[config.mk]
export PLATFORM = asap7
export DESIGN_NAME = power_window_monitor
export DESIGN_NICKNAME = d
export VERILOG_FILES = /design/src/rtl/power_window_monitor.sv
export SDC_FILE = /design/constraint.sdc
export NUM_CORES = 1
export LEC_CHECK = 0
export BUFFER_PORTS_ARGS = -buffer_cell BUFx2_ASAP7_75t_R
export CAP_MARGIN = 20
export CORE_MARGIN = 3
export CORE_UTILIZATION = 40
export CORNER = TC
export CTS_BUF_LIST = BUFx8_ASAP7_75t_R
export CTS_CLUSTER_SIZE = 20
export DETAILED_ROUTE_END_ITERATION = 6
export GPL_ROUTABILITY_DRIVEN = 1
export GPL_TIMING_DRIVEN = 0
export PLACE_DENSITY_LB_ADDON = 0.2
export SKIP_CTS_REPAIR_TIMING = 1
export SLEW_MARGIN = 20
export SYNTH_ARGS = -nofsm -noshare
export SYNTH_HDL_FRONTEND = slang
export SYNTH_SLANG_ARGS = --single-unit
[constraint.sdc]
# times in ps, capacitances in fF
create_clock -name clk -period 640 [get_ports clk]
set_input_delay 32 -clock clk [delete_from_list [all_inputs] [get_ports clk]]
set_output_delay 32 -clock clk [all_outputs]
set_load 5 [all_outputs]
[src/rtl/power_window_monitor.sv]
// Power window monitor: resolves carry-save samples and
// reports sum, peak, min and count over sample windows.
module power_window_monitor #(
    parameter int MAX   = 36,
    parameter int WIN_W = 16,
    parameter int ACC_W = MAX + WIN_W
) (
    input  logic             clk,
    input  logic             reset_n,
    input  logic             p_valid,
    input  logic [MAX-1:0]   vs,
    input  logic [MAX-1:0]   vc,
    input  logic [WIN_W-1:0] win_len,
    input  logic             start,
    input  logic             stop,
    output logic             busy,
    output logic             win_valid,
    output logic             win_partial,
    output logic [ACC_W-1:0] win_sum,
    output logic [MAX-1:0]   win_peak,
    output logic [MAX-1:0]   win_min,
    output logic [WIN_W-1:0] win_cnt
);

    localparam logic [1:0] S_IDLE  = 2'd0;
    localparam logic [1:0] S_RUN   = 2'd1;
    localparam logic [1:0] S_FLUSH = 2'd2;

    logic [1:0]       state_q, state_d;
    logic [WIN_W-1:0] len_q, len_d;
    logic [MAX-1:0]   smp_q, smp_d;
    logic             s1_valid_q, s1_valid_d;
    logic [ACC_W-1:0] wacc_q, wacc_d;
    logic [MAX-1:0]   wpk_q, wpk_d;
    logic [MAX-1:0]   wmn_q, wmn_d;
    logic [WIN_W-1:0] wcnt_q, wcnt_d;
    logic             win_valid_q, win_valid_d;
    logic             win_partial_q, win_partial_d;
    logic [ACC_W-1:0] win_sum_q, win_sum_d;
    logic [MAX-1:0]   win_peak_q, win_peak_d;
    logic [MAX-1:0]   win_min_q, win_min_d;
    logic [WIN_W-1:0] win_cnt_q, win_cnt_d;

    logic [ACC_W-1:0] acc_n;
    logic [MAX-1:0]   pk_n;
    logic [MAX-1:0]   mn_n;
    logic [WIN_W-1:0] cnt_n;
    logic             full;
    logic             flush_emit;
    logic             emit;

    // Control FSM and stage-1 carry-save resolution
    always_comb begin
        state_d    = state_q;
        len_d      = len_q;
        smp_d      = vs + vc;
        s1_valid_d = p_valid && (state_q == S_RUN);
        unique case (state_q)
            S_IDLE: begin
                if (start) begin
                    state_d = S_RUN;
                    len_d   = (win_len == '0) ? WIN_W'(1) : win_len;
                end
            end
            S_RUN: begin
                if (stop) state_d = S_FLUSH;
            end
            S_FLUSH: state_d = S_IDLE;
            default: state_d = S_IDLE;
        endcase
    end

    // Stage-2 window accumulation and result emission
    always_comb begin
        acc_n = wacc_q;
        pk_n  = wpk_q;
        mn_n  = wmn_q;
        cnt_n = wcnt_q;
        if (s1_valid_q) begin
            if (wcnt_q == '0) begin
                acc_n = ACC_W'(smp_q);
                pk_n  = smp_q;
                mn_n  = smp_q;
                cnt_n = WIN_W'(1);
            end else begin
                acc_n = wacc_q + ACC_W'(smp_q);
                pk_n  = (smp_q > wpk_q) ? smp_q : wpk_q;
                mn_n  = (smp_q < wmn_q) ? smp_q : wmn_q;
                cnt_n = wcnt_q + WIN_W'(1);
            end
        end
        full       = s1_valid_q && (cnt_n == len_q);
        flush_emit = (state_q == S_FLUSH) && !full && (cnt_n != '0);
        emit       = full || flush_emit;

        wacc_d = acc_n;
        wpk_d  = pk_n;
        wmn_d  = mn_n;
        wcnt_d = cnt_n;
        if (emit || (state_q == S_FLUSH) ||
            ((state_q == S_IDLE) && start)) begin
            wcnt_d = '0;
        end

        win_valid_d   = emit;
        win_partial_d = win_partial_q;
        win_sum_d     = win_sum_q;
        win_peak_d    = win_peak_q;
        win_min_d     = win_min_q;
        win_cnt_d     = win_cnt_q;
        if (emit) begin
            win_partial_d = flush_emit;
            win_sum_d     = acc_n;
            win_peak_d    = pk_n;
            win_min_d     = mn_n;
            win_cnt_d     = cnt_n;
        end
    end

    // All state registers with synchronous active-high reset
    always_ff @(posedge clk) begin
        if (reset_n) begin
            state_q       <= S_IDLE;
            len_q         <= '0;
            smp_q         <= '0;
            s1_valid_q    <= 1'b0;
            wacc_q        <= '0;
            wpk_q         <= '0;
            wmn_q         <= '0;
            wcnt_q        <= '0;
            win_valid_q   <= 1'b0;
            win_partial_q <= 1'b0;
            win_sum_q     <= '0;
            win_peak_q    <= '0;
            win_min_q     <= '0;
            win_cnt_q     <= '0;
        end else begin
            state_q       <= state_d;
            len_q         <= len_d;
            smp_q         <= smp_d;
            s1_valid_q    <= s1_valid_d;
            wacc_q        <= wacc_d;
            wpk_q         <= wpk_d;
            wmn_q         <= wmn_d;
            wcnt_q        <= wcnt_d;
            win_valid_q   <= win_valid_d;
            win_partial_q <= win_partial_d;
            win_sum_q     <= win_sum_d;
            win_peak_q    <= win_peak_d;
            win_min_q     <= win_min_d;
            win_cnt_q     <= win_cnt_d;
        end
    end

    assign busy        = (state_q != S_IDLE);
    assign win_valid   = win_valid_q;
    assign win_partial = win_partial_q;
    assign win_sum     = win_sum_q;
    assign win_peak    = win_peak_q;
    assign win_min     = win_min_q;
    assign win_cnt     = win_cnt_q;

endmodule

==> results of run 1 <==
==> Yosys cell counts (71+ instances only) <==
| master | instances |
|---|---|
| OR3x1 | 123 |
| AND3x1 | 179 |
| NOR2x1 | 123 |
| OA211x2 | 75 |
| DFFHQNx1 | 337 |
| XOR2x2 | 125 |
| NAND2x1 | 155 |
| INVx1 | 333 |
| AO21x1 | 158 |
| AND2x2 | 190 |
| OR2x2 | 88 |
| BUFx2 | 168 |
| AO32x1 | 71 |
==> metrics by stage <==
step	cell area [um^2]	power, uW	std cells	util
2_1_floorplan	331	1050	2725	-
3_3_place_gp	356	1130	3221	0.437
3_5_place_dp	356	1130	3221	0.437
4_1_cts	367	1650	3298	0.450
5_1_grt	370	1700	3350	0.455
6_report	370	1660	3350	0.455
==> power breakdown <==
| part | switching, uW | internal, uW |
|---|---|---|
| Combinational | 225 | 207 |
| Clock | 241 | 298 |
| Sequential | 24.5 | 662 |
==> registers in the layout, summed over array words and instances (netlist names) <==
| name | flops |
|---|---|
| smp_q | 36 |
| len_q | 16 |
| win_peak | 36 |
| win_cnt | 16 |
| state_q | 2 |
| win_valid | 1 |
| wmn_q | 36 |
| wcnt_q | 16 |
| wpk_q | 36 |
| wacc_q | 52 |
| win_partial | 1 |
| win_sum | 52 |
| win_min | 36 |
| s1_valid_q | 1 |
==> per-layer routing <==
layer / up-vias / routed length [um]
M6: 0 / 9
M2: 14900 / 3850
M7: - / 0
M3: 1933 / 4590
M4: 311 / 1410
M5: 6 / 486
M1: 10100 / -
==> area by class of cell <==
cell class	instances	area [um^2]	area share
Clock inverter	22	1.24	0.00335
Buffer	179	14.1	0.0380
Tap cell	263	7.67	0.0207
Timing Repair Buffer	285	20.8	0.0561
Clock buffer	55	9.62	0.0260
Inverter	334	14.7	0.0397
Sequential cell	337	98.3	0.265
Multi-Input combinational cell	1875	204	0.551
==> placed cells by master, fill, tap and decap left out, types with 8 or more instances in the layout <==
master	n
AND2x2	190
AND3x1	179
AND4x1	60
AO211x2	13
AO21x1	158
AO221x1	36
AO22x1	27
AO31x2	8
AO32x1	71
AO32x2	22
AOI211x1	12
AOI21x1	33
AOI221x1	8
AOI22x1	19
BUFx2	453
BUFx8	55
DFFHQNx1	337
INVx1	346
MAJx2	68
NAND2x1	155
NAND3x1	11
NOR2x1	123
OA211x2	75
OA21x2	62
OA22x2	13
OAI21x1	36
OR2x2	88
OR3x1	123
OR4x1	50
OR5x1	18
XNOR2x2	57
XOR2x2	125
==> worst min-delay path, stage by stage <==
cell and delay, ps:
BUFx2 14, BUFx2 17, NOR2x1 8, AO21x1 17, AND3x1 16
==> worst paths after layout <==
kind / end / slack [ps] / startpoint
setup / recovery: win_peak[24]$_SDFFE_PP0P_ / 72 / wcnt_q[0]$_SDFF_PP0_
hold / removal: state_q[0]$_SDFFE_PP0P_ / 4 / stop
setup reg to reg: win_peak[24]$_SDFFE_PP0P_ / 72 / wcnt_q[0]$_SDFF_PP0_
hold reg to reg: win_sum[38]$_SDFFE_PP0P_ / 53 / win_sum[38]$_SDFFE_PP0P_
==> logic make-up (layout without fill, tap and decap cells) <==
logic type	after synthesis	count (layout)	synth area share
compound gates	612	612	0.222
simple gates	1011	1011	0.278
flops	337	337	0.297
fa+ha+maj	70	70	0.0282
xor+xnor	182	182	0.0881
buf+inv	513	875	0.0869
==> reports/qor.txt, run 1 <==
status: finished, final reports clean
worst vdd ir: 1.48 mV
busiest layer in global routing: M2
M4 Usage GRT: 0.0463
setup TNS: 0 ps
all-layer global routing usage: 0.0969
Detail Route Antenna Nets: 0
worst slew pin tran: 139 ps
Worst Skew: 6.40 ps
critical path, cell by cell: OR4x1 -> BUFx6f -> OR4x2 -> AND3x1 -> OR5x1 -> OR5x1 -> OR5x1 -> BUFx6f -> AO21x1 -> BUFx6f -> INVx8 -> BUFx12f -> BUFx12f -> AO32x2
Avg Synthesized Cell Area: 0.122 um^2
Vias: 27200
sequential area share after synthesis: 0.297
Total Routed Length: 10.3 mm
I/O pins: 236
syn nets: 2820
area growth from synthesis to layout: 11.9%
Post-Place Setup Slack: 76.9 ps
DRC violations left: 0
Max Root-Sink Buffers: 3
H-tree levels: 2
cell accounting for the most synthesized area: DFFHQNx1
Fillers: 4295
first-pass GRT wire length: 14.6 mm
synth unique cells: 45
share of layout cells above drive strength 1: 0.409
# nets final: 3150
M2 Use GR: 0.215
Root Driver: BUFx8
Worst path max stage delay: 73 ps
fin crit period: 568 ps
Mapped Cells: 2725
Crit Path Class: flop to flop
crit share post-route: 0.888
CP Capture Type: flop
Max Cap Viol: 0
Hold Crit Class: primary input to flop
WL/cell: 3.09 um
Crit-path slowest cell: DFFHQNx1
critical-path maximum fanout: 10
RSZ-0062 raised after global routing: no
Row Count: 105
setup violators final: 0
GRT overflow: 0
max-slew headroom at the worst pin: 0.566
Post-DP HPWL: 8.26 mm
Core Box Area: 814 um^2
Die Height: 34.8 um
Final Hold Viols: 0
input/output buffers: 233
TritonRoute pass-1 iters: 4
WHS: 4.13 ps
die area: 1210 um^2
Clock Pin Slew Worst Setup and Hold Paths: 16 ps
ant diodes: 0
mapped cell area: 331 um^2
Initial Utilization: 0.407
Critical Path RT: 713 ps
fin. max-slew vios: 0
share of the synthesized area in the top cell type: 0.297
Yosys reg bits: 337
worst path arrival time: 641 ps
Leakage: 0.353 uW
clk sink count: 337
WP buf/inv: 6
Startpoint Class: flop
R2R depth: 14
Yosys warnings: 1
vias in the first global route: 24100
CP delay by family, top: simple AND/OR/NAND/NOR gates
initial DRC count: 686
hold depth: 5
largest net degree at the start of global routing: 13
Vias/cell: 8.13
post-layout worst setup margin: 71.9 ps
CTS buffer count: 43
Die X: 34.8 um
M3 usage: 0.182
Worst path depth: 14
Synth Flop Type: DFFHQNx1
Placer Congestion: 0.629
CTS tree: built
ranking of synthesized cells by area: DFFHQNx1 (30%), XOR2x2 (6.1%), AND2x2 (5.0%), AND3x1 (4.7%), INVx1 (4.4%)
Fmax: 1760 MHz
Skew-Pair Late Insertion Delay: 89 ps
Post-synth ARST share: 0
Pwr Density: 4480 nW/um^2
(Power assumes the default switching activity.)
==> inputs of run 2 (changes only) <==
==> constraint.sdc (replaced) <==
# times in ps, capacitances in fF
create_clock -name clk -period 670 [get_ports clk]
set_input_delay 33.5 -clock clk [delete_from_list [all_inputs] [get_ports clk]]
set_output_delay 33.5 -clock clk [all_outputs]
set_load 5 [all_outputs]
==> reports/qor.txt, run 2 (synthesis results as in run 1) <==
CTS buffer count: 43
DRC violations left: 0
critical-path maximum fanout: 10
CP Capture Type: flop
WL/cell: 3.09 um
share of layout cells above drive strength 1: 0.408
max-slew headroom at the worst pin: 0.572
Max Cap Viol: 0
Startpoint Class: flop
Reg-to-Reg End: win_peak[24]$_SDFFE_PP0P_
R2R depth: 14
H-tree levels: 2
worst path arrival time: 639 ps
status: finished, final reports clean
post-route cell area: 370 um^2
Leakage: 0.353 uW
Critical Path RT: 743 ps
input/output buffers: 233
Hold Crit Class: primary input to flop
Vias/cell: 8.12
Root Driver: BUFx8
largest net degree at the start of global routing: 13
setup TNS: 0 ps
Post-DP HPWL: 8.26 mm
most frequent cells in the layout: BUFx2 (449), INVx1 (346), DFFHQNx1 (337)
reg2reg setup slack: 104 ps
fin crit period: 566 ps
commonest non-fill, non-tap cell in the layout: BUFx2
post-layout worst setup margin: 104 ps
Skew-Pair Late Insertion Delay: 89 ps
# nets final: 3146
Clock Pin Slew Worst Setup and Hold Paths: 16 ps
WHS Endpoint: smp_q[28]$_SDFF_PP0_
Worst R2R Start: wcnt_q[0]$_SDFF_PP0_
CTS tree: built
Worst Skew: 7.00 ps
Fillers: 4293
Post-Place Setup Slack: 107 ps
GRT overflow: 0
Final Hold Viols: 0
all-layer global routing usage: 0.0969
Total Routed Length: 10.3 mm
Initial Utilization: 0.407
Die Height: 34.8 um
Die X: 34.8 um
hold depth: 4
worst vdd ir: 1.42 mV
fin. max-slew vios: 0
die area: 1210 um^2
Fmax: 1770 MHz
placed inst area: 356 um^2
clk sink count: 337
vias in the first global route: 24100
first-pass GRT wire length: 14.6 mm
Placer Congestion: 0.629
I/O pins: 236
Row Count: 105
area growth from synthesis to layout: 11.8%
Core Box Area: 814 um^2
Worst Hold Launch: vs[27]
Max Root-Sink Buffers: 3
Pwr Density: 4280 nW/um^2
setup violators final: 0
TritonRoute pass-1 iters: 4
Vias: 27200
crit share post-route: 0.846
Crit Path Class: flop to flop
Detail Route Antenna Nets: 0
worst slew pin tran: 137 ps
initial DRC count: 682
ant diodes: 0
RSZ-0062 raised after global routing: no
## run 2: cell count changes in the layout (fill, tap and decap cells not counted), sizes merged
cell  before  now
BUF      519  515
## run 2: final cells by class
cell class                 instances  area (um^2)  share of cell area
buffer                           179         14.1              0.0380
timing repair buffer             281         20.5              0.0553
multi-input combinational       1875          204               0.551
inverter                         334         14.7              0.0397
clock buffer                      55         9.62              0.0260
tap                              263         7.67              0.0207
clock inverter                    22         1.24             0.00335
sequential                       337         98.3               0.265
## run 2: where the power goes
part           leakage [uW]  internal (uW)  switching, uW
logic                 0.264            197            215
clock network        0.0142            285            230
registers            0.0744            632           23.4
total                 0.353           1110            468
## run 2: worst max path at each step
stage	cells past startpoint	start	endpoint	slack, ps
global placement	14	wcnt_q[0]$_SDFF_PP0_	win_peak[23]$_SDFFE_PP0P_	107
CTS	12	wcnt_q[0]$_SDFF_PP0_	win_min[27]$_SDFFE_PP0P_	106
finish	14	wcnt_q[0]$_SDFF_PP0_	win_peak[24]$_SDFFE_PP0P_	104
detailed placement	14	wcnt_q[0]$_SDFF_PP0_	win_peak[23]$_SDFFE_PP0P_	107
global route	14	wcnt_q[0]$_SDFF_PP0_	win_peak[24]$_SDFFE_PP0P_	90
floorplan	14	wcnt_q[0]$_SDFF_PP0_	win_sum[50]$_SDFFE_PP0P_	152
## run 2: stage by stage
stage / instances / utilization / total power [uW] / hold WS (ps)
global route: 3346 / 0.455 / 1620 / 0.228
CTS: 3298 / 0.450 / 1580 / -37.8
global placement: 3221 / 0.437 / 1080 / 53.2
detailed placement: 3221 / 0.437 / 1080 / 53.4
finish: 3346 / 0.455 / 1580 / 3.65
floorplan: 2725 / - / 1000 / 40.5
## run 2: critical path, stage by stage, from the launching register on
cell	delay [ps]
DFFHQNx1	73
OR4x1	47
BUFx6f	23
OR4x2	59
AND3x1	24
OR5x1	46
OR5x1	48
OR5x1	49
BUFx6f	25
AO21x1	25
BUFx6f	26
INVx8	15
BUFx12f	22
BUFx12f	20
AO32x2	30
## run 2: per-layer routing
layer  track usage  up-vias  wire, um
M7               0        -         0
M6               0        0         2
M5          0.0300        6       486
M4          0.0463      323      1430
M3           0.182     1914      4600
M2           0.215    14800      3840
M1               -    10100         -
==> inputs of run 3 (changes only) <==
==> constraint.sdc (replaced) <==
# times in ps, capacitances in fF
create_clock -name clk -period 580 [get_ports clk]
set_input_delay 29 -clock clk [delete_from_list [all_inputs] [get_ports clk]]
set_output_delay 29 -clock clk [all_outputs]
set_load 5 [all_outputs]
==> reports/qor.txt, run 3 (synthesis results as in run 1) <==
status: finished, final reports clean
Initial Utilization: 0.407
worst vdd ir: 1.63 mV
crit share post-route: 0.982
Skew-Pair Late Insertion Delay: 89 ps
post-layout worst setup margin: 10.6 ps
max-slew headroom at the worst pin: 0.572
Leakage: 0.354 uW
Vias/cell: 8.14
Post-DP HPWL: 8.26 mm
Critical Path RT: 653 ps
Max Cap Viol: 0
Fillers: 4305
worst path arrival time: 643 ps
input/output buffers: 233
Core Box Area: 814 um^2
TritonRoute pass-1 iters: 5
most frequent cells in the layout: BUFx2 (460), INVx1 (346), DFFHQNx1 (337)
Placer Congestion: 0.629
Crit Path Class: flop to flop
all-layer global routing usage: 0.0969
Worst Skew: 6.42 ps
area growth from synthesis to layout: 12.0%
# nets final: 3157
Die X: 34.8 um
CTS tree: built
Startpoint Class: flop
WL/cell: 3.08 um
first-pass GRT wire length: 14.6 mm
fin crit period: 569 ps
worst slew pin tran: 137 ps
share of layout cells above drive strength 1: 0.410
vias in the first global route: 24100
Die Height: 34.8 um
Vias: 27300
Final Hold Viols: 0
Max Root-Sink Buffers: 3
ant diodes: 0
Clock Pin Slew Worst Setup and Hold Paths: 17 ps
Pwr Density: 4930 nW/um^2
largest net degree at the start of global routing: 13
Root Driver: BUFx8
Post-Place Setup Slack: 16.9 ps
CTS buffer count: 43
RSZ-0062 raised after global routing: no
critical-path maximum fanout: 10
H-tree levels: 2
fin. max-slew vios: 0
Total Routed Length: 10.4 mm
I/O pins: 236
initial DRC count: 702
setup TNS: 0 ps
Fmax: 1760 MHz
setup violators final: 0
CP Capture Type: flop
GRT overflow: 0
Hold Crit Class: primary input to flop
commonest non-fill, non-tap cell in the layout: BUFx2
clk sink count: 337
DRC violations left: 0
Detail Route Antenna Nets: 0
die area: 1210 um^2
Row Count: 105
==> run 3: changes by cell type in the layout (fill, tap and decap cells not counted), sizes merged <==
cell	change
BUF	+11
==> run 3: layer usage <==
metal	part of all wire	routed length, um	global-route usage
M4	0.14	1450	0.0463
M6	0.00039	4	0
M3	0.44	4600	0.182
M2	0.37	3820	0.215
M5	0.047	489	0.0300
M7	0	0	0
==> run 3: final timing paths <==
| check | slack (ps) | startpoint | end | cells after the start |
|---|---|---|---|---|
| worst max-delay path | 11 | wcnt_q[0]$_SDFF_PP0_ | win_peak[23]$_SDFFE_PP0P_ | 14 |
| worst min-delay path | 2 | vs[5] | smp_q[5]$_SDFF_PP0_ | 4 |
| worst max register to register | 11 | wcnt_q[0]$_SDFF_PP0_ | win_peak[23]$_SDFFE_PP0P_ | 14 |
| worst min register to register | 53 | win_sum[38]$_SDFFE_PP0P_ | win_sum[38]$_SDFFE_PP0P_ | 1 |
==> run 3: worst max-delay path, stage by stage (launching register included) <==
cell and delay, ps:
DFFHQNx1 73, OR4x1 47, BUFx6f 23, OR4x2 59
AND3x1 24, OR5x1 47, OR5x1 49, OR5x1 49
BUFx6f 25, AO21x1 25, BUFx6f 27, INVx8 15
BUFx12f 23, BUFx12f 20, AO32x2 30
==> run 3: cell type report <==
type	count	area [um^2]	share of cell area
Clock buffer	55	9.62	0.0259
Timing Repair Buffer	292	21.3	0.0574
Clock inverter	22	1.24	0.00334
Tap cell	263	7.67	0.0207
Buffer	179	14.1	0.0380
Multi-Input combinational cell	1875	204	0.550
Sequential cell	337	98.3	0.265
Inverter	334	14.7	0.0397
==> run 3: power breakdown <==
part	internal [uW]	switching, uW
logic	229	249
registers	731	27.0
clock network	329	266
total	1290	542
==> run 3: metrics by stage <==
| stage | area [um^2] | util | instances | power, uW | hold WS, ps |
|---|---|---|---|---|---|
| 3_3_place_gp | 356 | 0.437 | 3221 | 1240 | 53.2 |
| 4_1_cts | 367 | 0.450 | 3298 | 1820 | -42.3 |
| 2_1_floorplan | 331 | - | 2725 | 1160 | 36.0 |
| 6_report | 371 | 0.456 | 3357 | 1830 | 2.41 |
| 5_1_grt | 371 | 0.456 | 3357 | 1880 | 0.437 |
| 3_5_place_dp | 356 | 0.437 | 3221 | 1250 | 53.4 |
